==> src/rtl/ram_ctrl4x4.sv <==
// Small single-port RAM controller: one command at a time, 1-cycle writes and
// reads with a held response until the consumer acknowledges it.
module ram_ctrl4x4 #(
  parameter int DW = 4,
  parameter int AW = 2
) (
  input  logic          clk,
  input  logic          clear,
  input  logic          preset,
  input  logic          req,
  input  logic          wr,
  input  logic [AW-1:0] addr,
  input  logic [DW-1:0] din,
  input  logic          rack,
  output logic          ready,
  output logic          wdone,
  output logic          dvalid,
  output logic [DW-1:0] dout,
  output logic [1:0]    dbg_state_o
);

  localparam int DEPTH = 1 << AW;

  // Handshakes: a command transfers at a rising edge where req=1 and ready=1;
  // a response transfers at a rising edge where dvalid=1 and rack=1, and dout
  // is held unchanged while dvalid=1 and rack=0.
  typedef enum logic [1:0] {
    IDLE  = 2'd0,
    WRITE = 2'd1,
    READ  = 2'd2,
    RESP  = 2'd3
  } state_t;

  state_t        state_q, state_d;
  logic [AW-1:0] cmd_addr_q;
  logic [DW-1:0] cmd_din_q;
  logic [DW-1:0] dout_q;
  logic [DW-1:0] mem_q [DEPTH];

  always_comb begin
    state_d = state_q;
    case (state_q)
      IDLE:    if (req) state_d = wr ? WRITE : READ;
      WRITE:   state_d = IDLE;
      READ:    state_d = RESP;
      RESP:    if (rack) state_d = IDLE;
      default: state_d = IDLE;
    endcase
  end

  always_ff @(posedge clk) begin
    if (clear) begin
      state_q    <= IDLE;
      cmd_addr_q <= '0;
      cmd_din_q  <= '0;
      dout_q     <= '0;
      for (int i = 0; i < DEPTH; i++) mem_q[i] <= '0;
    end else if (preset) begin
      // Aborts any in-flight command; the pending WRITE is never committed.
      state_q    <= IDLE;
      cmd_addr_q <= '0;
      cmd_din_q  <= '0;
      dout_q     <= '0;
      for (int i = 0; i < DEPTH; i++) mem_q[i] <= '1;
    end else begin
      state_q <= state_d;
      if (state_q == IDLE && req) begin
        cmd_addr_q <= addr;
        cmd_din_q  <= din;
      end
      if (state_q == WRITE) mem_q[cmd_addr_q] <= cmd_din_q;
      if (state_q == READ)  dout_q <= mem_q[cmd_addr_q];
    end
  end

  assign ready       = (state_q == IDLE);
  assign wdone       = (state_q == WRITE);
  assign dvalid      = (state_q == RESP);
  assign dout        = dout_q;
  assign dbg_state_o = state_q;

endmodule

==> config.mk <==
export PLATFORM = asap7
export DESIGN_NAME = ram_ctrl4x4
export DESIGN_NICKNAME = d
export VERILOG_FILES = /design/src/rtl/ram_ctrl4x4.sv
export SDC_FILE = /design/constraint.sdc
export NUM_CORES = 1
export LEC_CHECK = 0
export ABC_AREA = 1
export BUFFER_PORTS_ARGS = -buffer_cell BUFx2_ASAP7_75t_R
export CAP_MARGIN = 30
export CORE_UTILIZATION = 55
export CORNER = TC
export CTS_CLUSTER_DIAMETER = 50
export DETAILED_ROUTE_END_ITERATION = 16
export MAX_ROUTING_LAYER = M5
export PLACE_DENSITY = 0.79
export SYNTH_ARGS = -nofsm -noshare
export SYNTH_HDL_FRONTEND = slang
export SYNTH_SLANG_ARGS = --single-unit
==> constraint.sdc <==
# times in ps, capacitances in fF
create_clock -name clk -period 430 [get_ports clk]
set_input_delay 86 -clock clk [delete_from_list [all_inputs] [get_ports clk]]
set_output_delay 86 -clock clk [all_outputs]
set_load 1 [all_outputs]
==> results of run 1 <==
state kept, by name (all words and copies together) (netlist names):
name and flops:
mem_q 16, cmd_din_q 4, dout 4, cmd_addr_q 2, dbg_state_o 2
cell families after synthesis:
group	synth area share, %
buffers and inverters	11.9
AND/OR/NAND/NOR	28.5
flip-flops	34.2
AO/OA/AOI/OAI	25.5
final cells by class:
cell class                      instances  area, um2
Clock inverter                          1     0.0729
Timing Repair Buffer                   20       1.46
Tap cell                               48       1.40
Multi-Input combinational cell        118       12.9
Fill cell                             236       16.3
Inverter                               37       1.90
Clock buffer                            3      0.219
Sequential cell                        28       8.16
synth_stat cells (2+ instances only):
cell      instances
AOI21x1          37
NAND2x1          37
INVx1            31
DFFHQNx1         28
NAND2x2          13
NOR2x1            7
OAI21x1           7
AO21x1            6
NOR3x1            4
BUFx3             3
BUFx6f            2
INVx2             2
INVx5             2
stage by stage:
step | utilization (%) | hold WS (ps) | instances
after global placement | 60.9 | 52.9 | 251
after CTS | 61.6 | 45.1 | 255
after detailed placement | 60.9 | 53.6 | 251
after floorplan | - | 51.4 | 190
final | 61.6 | 44.9 | 255
after global routing | 61.6 | 43.6 | 255
worst max path at each step:
stage / start / endpoint / slack (ps) / cells after the start
4_1_cts: dbg_state_o[0] / wdone / 105 / 4
6_report: dbg_state_o[0] / wdone / 105 / 4
2_1_floorplan: preset / mem_q[1][1] / 207 / 6
3_5_place_dp: cmd_addr_q[0] / mem_q[1][0] / 157 / 5
3_3_place_gp: clear / mem_q[0][3] / 158 / 7
5_1_grt: dbg_state_o[0] / wdone / 98 / 4
power by group through the flow:
| stage | Combinational, W | Sequential [W] | Clock, W |
|---|---|---|---|
| after global placement | 0.0000289 | 0.0000875 | 0 |
| after global routing | 0.0000307 | 0.0000846 | 0.0000340 |
| after detailed placement | 0.0000293 | 0.0000877 | 0 |
| after floorplan | 0.0000274 | 0.0000858 | 0 |
| final | 0.0000292 | 0.0000842 | 0.0000322 |
| after CTS | 0.0000294 | 0.0000842 | 0.0000325 |
tightest hold or removal path, stage by stage:
cell	delay, ps
BUFx2	16
OAI21x1	11
AOI21x1	8
per-layer routing:
metal | vias to the layer above | wire length, um | part of all wire (%)
M6 | 0 | 0 | 0
M2 | 786 | 140 | 39
M3 | 51 | 192 | 54
M7 | - | 0 | 0
M1 | 620 | - | -
M4 | 18 | 13 | 3.6
M5 | 0 | 11 | 3.1
==> flow_summary.json, run 1 <==
{
  "finalClockSkew_ps": 5.74,
  "ios": 21,
  "yosys.area.top_type_share_pct": 34.2,
  "path_cells": "INVx8 -> NAND2x2 -> INVx5 -> BUFx2",
  "intPower_w": 0.0000986,
  "finalInstanceArea_um2": 26.1,
  "wirelength_um": 357,
  "clk_pin_slew_ps": 50,
  "fin_nets": 220,
  "async_flop_share_pct": 0,
  "vdd_drop_max_uv": 1230,
  "netSwitchingFraction_pct": 32.3,
  "yosys.area.top_type": "DFFHQNx1",
  "syn_avg_cell_area_um2": 0.126,
  "busiest_layer": "M3",
  "maxCapViolCount": 0,
  "row_count": 24,
  "crit_required_ps": 344,
  "dieArea_um2": 73.7,
  "syn_to_final_growth_pct": 9.29,
  "post_drt_wl_per_cell_um": 1.40,
  "clockBufferDepth": 2,
  "place.gp.congestion": 0.571,
  "grt_overflow": 0,
  "timing.final.crit_share_pct": 75.5,
  "hpwl_um": 299,
  "combPwrFrac_pct": 20.0,
  "arrival_ps": 239,
  "fin_ws_ps": 105,
  "critPathBufInv": 3,
  "io_buffers": 20,
  "hold_viol": 0,
  "grt_use_m2_pct": 13.5,
  "cts_buffers": 3,
  "layout_min_cycle_time_ps": 325,
  "path_max_fanout": 7,
  "cts.sinks": 28,
  "grt_use_m4_pct": 1.48,
  "rsz0062_at_grt": "false",
  "grt_usage_pct": 8.39,
  "p_per_area_nw_per_um2": 5580,
  "post-cts-setup-buffers": 0,
  "grt_pass1_vias": 1447,
  "crit_family": "flip-flops",
  "holdCritPathClass": "primary input to register",
  "core_um2": 42.3,
  "outcome": "complete, no violations",
  "r2r_end": "mem_q[1][0]",
  "pwr-share-clk_pct": 22.1,
  "seqPwrFrac_pct": 57.8,
  "drive_gt1_share_pct": 22.2,
  "whs_path_depth": 3,
  "root_buffer": "BUFx2",
  "die_h_um": 8.59,
  "power.leakage_nw": 19.8,
  "place_ws_ps": 157,
  "initial_utilization_pct": 56.4,
  "r2r_cells": 5,
  "slew_headroom_pct": 60.6,
  "worstSkewPairLatency_ps": 53,
  "critical-path-slowest-cell": "DFFHQNx1",
  "finalSetupViolations": 0,
  "drv_slew": 0,
  "critical_path.max_stage_delay_ps": 103,
  "synth.area.top_cells": "DFFHQNx1 34%, AOI21x1 18%, NAND2x1 14%",
  "endpoint_kind": "output port",
  "power_w": 0.000146,
  "drtIter0Drc": 35,
  "syn_area_um2": 23.9,
  "clock.fmax_mhz": 3080,
  "power.switching_w": 0.0000470,
  "via_per_inst": 5.78,
  "place_area_um2": 25.8,
  "r2r_slack_ps": 157,
  "htreeDepth": 1,
  "worst-setup-path-type": "register to output port",
  "grt_max_degree": 17,
  "grtUsagem3_pct": 14.1,
  "n_antenna_cell": 0,
  "synth_warnings": 1,
  "drc": 0,
  "ant_nets": 0,
  "drt_first_pass_iters": 2,
  "cts_tree": "built",
  "tns_ps": 0,
  "synth_cells": 190,
  "crit_path_start_kind": "register",
  "worst_hold_path.endpoint": "cmd_addr_q[0]",
  "final_cell_mix": "37 x NAND2x1, 37 x AOI21x1, 31 x INVx1",
  "r2r-start": "cmd_addr_q[0]",
  "worstMarginPinSlew_ps": 126,
  "grt_pass1_wl_um": 625,
  "synth_cell_type_count": 24,
  "yosysSeqAreaShare_pct": 34.2,
  "cts.repair.resized": 0,
  "synth_seq_cells": 28,
  "min_from": "addr[0]",
  "vias": 1475,
  "hold_buffers": 0,
  "syn-num-nets": 202,
  "synthFlopType": "DFFHQNx1",
  "dieWidth_um": 8.59
}
Note: power is estimated with default switching activity, not from simulation.
==> run 2: changes to the inputs <==
==> constraint.sdc (replaced) <==
# times in ps, capacitances in fF
create_clock -name clk -period 300 [get_ports clk]
set_input_delay 60 -clock clk [delete_from_list [all_inputs] [get_ports clk]]
set_output_delay 60 -clock clk [all_outputs]
set_load 1 [all_outputs]
==> run 2 against run 1 <==
Global-route usage down 0.12 points. Largest power group unchanged. Core utilization up 0.28 points. Largest cell class unchanged. Worst setup slack worse by 93 ps. Non-clock buffer count grew 2. Critical path depth is 1 lower. Flip-flop and latch count is the same. Critical endpoint unchanged.
==> flow_summary.json, run 2 (same netlist as run 1, synthesis figures left out) <==
{
  "path_cells": "NAND2x2 -> INVx5 -> BUFx2",
  "vdd_drop_max_uv": 1770,
  "via_per_inst": 5.57,
  "dp_cells": 253,
  "finalClockSkew_ps": 4.37,
  "crit_required_ps": 240,
  "p_per_area_nw_per_um2": 7790,
  "dieArea_um2": 73.7,
  "wl_m2_um": 142,
  "hold_buffers": 0,
  "whs_path_depth": 3,
  "path_max_fanout": 8,
  "core_um2": 42.3,
  "maxCapViolCount": 0,
  "worst_hold_path.endpoint": "cmd_din_q[0]",
  "final_cell_mix": "37 x NAND2x1, 37 x AOI21x1, 31 x INVx1",
  "place_ws_ps": 51.6,
  "ios": 21,
  "worst-setup-path-type": "register to output port",
  "finalSetupViolations": 0,
  "r2r_end": "mem_q[2][1]",
  "cts.repair.resized": 0,
  "clock.fmax_mhz": 3480,
  "rsz0062_at_grt": "false",
  "grt_pass1_wl_um": 615,
  "holdWs_ps": 22.8,
  "layoutNonFillerInstCount": 256,
  "fin_nets": 222,
  "layout_min_cycle_time_ps": 288,
  "tns_ps": 0,
  "initial_utilization_pct": 56.4,
  "crit_path_start_kind": "register",
  "cp.depth": 3,
  "place.gp.congestion": 0.545,
  "vias": 1427,
  "hpwl_um": 299,
  "grt_overflow": 0,
  "drive_gt1_share_pct": 23.1,
  "fin_ws_ps": 12.3,
  "critPathBufInv": 2,
  "die_h_um": 8.59,
  "r2r_slack_ps": 54,
  "holdCritPathClass": "primary input to register",
  "endpoint_kind": "output port",
  "worstSkewPairLatency_ps": 50,
  "r2r_cells": 5,
  "r2r-start": "cmd_addr_q[0]",
  "clk_pin_slew_ps": 43,
  "root_buffer": "BUFx2",
  "io_buffers": 20,
  "timing.final.crit_share_pct": 95.9,
  "syn_to_final_growth_pct": 9.78,
  "grt_max_degree": 17,
  "wirelength_um": 348,
  "cts_buffers": 3,
  "wl_m3_um": 185,
  "ant_nets": 0,
  "post_drt_wl_per_cell_um": 1.36,
  "critical_path.max_stage_delay_ps": 89,
  "crit_family": "flip-flops",
  "grt_pass1_vias": 1443,
  "worstMarginPinSlew_ps": 122,
  "htreeDepth": 1,
  "power.leakage_nw": 20.1,
  "clockBufferDepth": 2,
  "arrival_ps": 228,
  "post-cts-setup-buffers": 0,
  "drtIter0Drc": 18,
  "drc": 0,
  "regMostFlops": "mem_q",
  "outcome": "complete, no violations",
  "cts.sinks": 28,
  "grt_usage_pct": 8.26,
  "power_w": 0.000204,
  "hold_viol": 0,
  "min_from": "din[0]",
  "largest_reg_flops": 16,
  "route.m4.wl_um": 9,
  "dieWidth_um": 8.59,
  "row_count": 24,
  "slew_headroom_pct": 61.8,
  "drt_first_pass_iters": 2,
  "critical-path-slowest-cell": "DFFHQNx1",
  "n_antenna_cell": 0,
  "cts_tree": "built",
  "drv_slew": 0
}
run 2: metal layers:
layer  GRT usage [%]  share of wire [%]  vias up
M1                 -                  -      623
M2              13.1                 41      748
M3              14.3                 53       37
M4              1.43                2.6       19
M5              1.61                3.2        0
M6                 -                  0        0
M7                 -                  0        -
run 2: worst register-to-register path, delay by kind of cell, from the launching register on:
| family | cells | stage delay (ps) |
|---|---|---|
| DFF | 1 | 105 |
| buffers and inverters | 1 | 22 |
| and+or+nand+nor | 2 | 57 |
| AOI/OAI and AO/OA | 2 | 51 |
run 2: area by class of cell:
type	count	area, um2
Fill cell	231	16.1
Multi-Input combinational cell	118	12.9
Sequential cell	28	8.18
Inverter	37	1.90
Timing Repair Buffer	22	1.63
Tap cell	48	1.40
Clock buffer	3	0.219
run 2: how the worst max path moves through the flow:
stage	startpoint	to	slack [ps]
6_report	dbg_state_o[1]	wdone	12
5_1_grt	dbg_state_o[1]	wdone	6
4_1_cts	dbg_state_o[0]	wdone	5
3_5_place_dp	clear	mem_q[0][3]	52
3_3_place_gp	clear	mem_q[0][2]	59
2_1_floorplan	cmd_addr_q[0]	mem_q[2][2]	91
run 2: metrics by stage:
step | area, um2 | utilization [%]
after CTS | 26.2 | 61.8
after global placement | 26.0 | 61.3
after floorplan | 23.9 | -
after global routing | 26.2 | 61.9
after detailed placement | 26.0 | 61.3
final | 26.2 | 61.9
run 2: where the power goes:
| group | switching [W] | internal (W) |
|---|---|---|
| clock network | 0.0000306 | 0.0000105 |
| registers | 0.00000465 | 0.000116 |
| logic | 0.0000283 | 0.0000140 |
| total | 0.0000636 | 0.000140 |
==> run 3: changes to the inputs <==
--- a/config.mk
+++ b/config.mk
@@ -8,12 +8,13 @@
 export ABC_AREA = 1
 export BUFFER_PORTS_ARGS = -buffer_cell BUFx2_ASAP7_75t_R
 export CAP_MARGIN = 30
-export CORE_UTILIZATION = 55
+export CORE_UTILIZATION = 52
 export CORNER = TC
 export CTS_CLUSTER_DIAMETER = 50
 export DETAILED_ROUTE_END_ITERATION = 16
 export MAX_ROUTING_LAYER = M5
 export PLACE_DENSITY = 0.79
+export SETUP_SLACK_MARGIN = 50.0
 export SYNTH_ARGS = -nofsm -noshare
 export SYNTH_HDL_FRONTEND = slang
 export SYNTH_SLANG_ARGS = --single-unit
==> constraint.sdc (replaced) <==
# times in ps, capacitances in fF
create_clock -name clk -period 255 [get_ports clk]
set_input_delay 51 -clock clk [delete_from_list [all_inputs] [get_ports clk]]
set_output_delay 51 -clock clk [all_outputs]
set_load 1 [all_outputs]
==> run 3 against run 2 <==
Clock skew rose by 0.75 ps. Final area rose by 9.7%. Global-route usage is 0.096 points higher. Total power is 24% higher. Clock-buffer cell count unchanged. Worst hold slack worse by 13 ps. Core utilization rose by 4.4 points. Critical path depth unchanged. Flip-flop and latch count unchanged. Clock power is 30% higher. Critical path type unchanged. Critical endpoint is now ready. Largest cell class unchanged. Largest power group unchanged.
==> flow_summary.json, run 3 (same netlist as run 1, synthesis figures left out) <==
{
  "finalSetupViolations": 0,
  "cts_buffers": 3,
  "worstMarginPinSlew_ps": 114,
  "maxCapViolCount": 0,
  "place_area_um2": 26.5,
  "critical-path-slowest-cell": "DFFHQNx2",
  "worstSkewPairLatency_ps": 53,
  "grt_max_degree": 17,
  "p_per_area_nw_per_um2": 8810,
  "slew_headroom_pct": 64.3,
  "drive_gt1_share_pct": 32.6,
  "utilization_pct": 66.3,
  "syn_to_final_growth_pct": 20.5,
  "layoutNonFillerInstCount": 269,
  "r2r_cells": 7,
  "min_from": "din[0]",
  "via_per_inst": 5.66,
  "die_h_um": 8.77,
  "wl_m3_um": 191,
  "largest_reg_flops": 16,
  "core_um2": 43.4,
  "rsz0062_at_grt": "true",
  "hold_viol": 0,
  "n_antenna_cell": 0,
  "clockBufferDepth": 2,
  "drv_slew": 0,
  "finalInstanceArea_um2": 28.8,
  "vias": 1523,
  "pwr-share-clk_pct": 21.2,
  "power.leakage_nw": 24.7,
  "finalClockSkew_ps": 5.11,
  "netSwitchingFraction_pct": 32.3,
  "outcome": "complete, no violations",
  "worst_hold_path.endpoint": "cmd_din_q[0]",
  "arrival_ps": 204,
  "wl_m2_um": 168,
  "clock.fmax_mhz": 3930,
  "power.switching_w": 0.0000819,
  "crit_path_start_kind": "register",
  "grt_usage_pct": 8.36,
  "drt_first_pass_iters": 2,
  "path_cells": "BUFx6f -> AND2x4 -> BUFx6f",
  "crit_top_cell": "BUFx6f",
  "drc": 0,
  "r2r_end": "mem_q[3][3]",
  "crit_family": "flip-flops",
  "drtIter0Drc": 23,
  "hold_buffers": 0,
  "initial_utilization_pct": 55.0,
  "ios": 21,
  "grt_pass1_vias": 1436,
  "regMostFlops": "mem_q",
  "layout_commonest_cell": "AOI21x1",
  "io_buffers": 20,
  "wirelength_um": 388,
  "r2r_slack_ps": 23,
  "whs_path_depth": 3,
  "seqPwrFrac_pct": 55.5,
  "route.m4.wl_um": 18,
  "combPwrFrac_pct": 23.3,
  "holdCritPathClass": "primary input to register",
  "crit_required_ps": 204,
  "grt_overflow": 0,
  "path_max_fanout": 4,
  "dieArea_um2": 77.0,
  "dieWidth_um": 8.77,
  "post_drt_wl_per_cell_um": 1.44,
  "critPathBufInv": 2,
  "intPower_w": 0.000171,
  "dp_cells": 259,
  "grt_pass1_wl_um": 630,
  "htreeDepth": 1,
  "endpoint_kind": "output port",
  "cts_tree": "built",
  "vdd_drop_max_uv": 2270,
  "fin_nets": 234,
  "hpwl_um": 297,
  "power_w": 0.000253,
  "ant_nets": 0,
  "cts.sinks": 28,
  "layout_min_cycle_time_ps": 255,
  "final_cell_mix": "37 x AOI21x1, 32 x NAND2x1, 29 x INVx1",
  "row_count": 24,
  "r2r-start": "dbg_state_o[0]",
  "timing.final.crit_share_pct": 99.8,
  "place.gp.congestion": 0.547,
  "root_buffer": "BUFx2",
  "clk_pin_slew_ps": 48,
  "worst-setup-path-type": "register to output port",
  "critical_path.max_stage_delay_ps": 88,
  "tns_ps": 0
}
run 3: cell count changes in the layout (fill, tap and decap cells not counted), moves of 2 or more:
| cell | change |
|---|---|
| BUFx2 | -4 |
| BUFx3 | +10 |
| BUFx6f | +5 |
| INVx1 | -2 |
| INVx2 | +2 |
| NAND2x1 | -5 |
| NAND2x2 | +5 |
| NOR3x1 | -4 |
| NOR3x2 | +4 |
run 3: worst max path at each step:
stage,start,endpoint,slack [ps],cells after the start
2_1_floorplan,dbg_state_o[0],mem_q[1][1],52,7
3_3_place_gp,clear,mem_q[3][0],34,6
3_5_place_dp,clear,mem_q[3][1],31,6
4_1_cts,dbg_state_o[0],ready,-1,3
5_1_grt,dbg_state_o[0],ready,-5,3
6_report,dbg_state_o[0],ready,0.4,3
run 3: power groups by stage:
stage                     combinational [W]  sequential [W]   clock, W
after floorplan                   0.0000464        0.000145          0
after global placement            0.0000529        0.000146          0
after detailed placement          0.0000532        0.000146          0
after CTS                         0.0000573        0.000140  0.0000551
after global routing              0.0000621        0.000141  0.0000577
final                             0.0000591        0.000140  0.0000537
run 3: metrics by stage:
stage	hold slack, ps	setup WS [ps]
2_1_floorplan	51.4	52.0
3_3_place_gp	52.6	34.0
3_5_place_dp	53.1	30.9
4_1_cts	7.58	-1.37
5_1_grt	6.04	-5.29
6_report	9.39	0.433
run 3: worst reg2reg max path, delay by kind of cell, from the launching register on:
family / cells / stage delay [ps]
flops: 1 / 88
simple gates: 3 / 54
buf+inv: 3 / 57
compound gates: 1 / 21
run 3: per-layer routing:
layer	vias to the layer above	track usage, %	share of wire, %
M4	15	1.77	4.6
M5	0	1.57	2.6
M1	644	-	-
M7	-	-	0
M2	805	15.2	43
M6	0	-	0
M3	59	12.5	49
run 3: final cells by class:
type / instances / area [um2]
clock buffers: 3 / 0.219
clock inverters: 1 / 0.0729
fillers: 225 / 14.6
inverters: 37 / 1.92
multi-input cells: 118 / 13.7
flip-flops and latches: 28 / 8.18
well taps: 48 / 1.40
repair buffers: 34 / 3.21
run 3: timing repair:
item / 4_1_cts / 5_1_grt
setup endpoints to repair: 30 / 25
pin swaps: 4 / 8
gates resized for setup: 21 / 5
setup buffers: 3 / 3
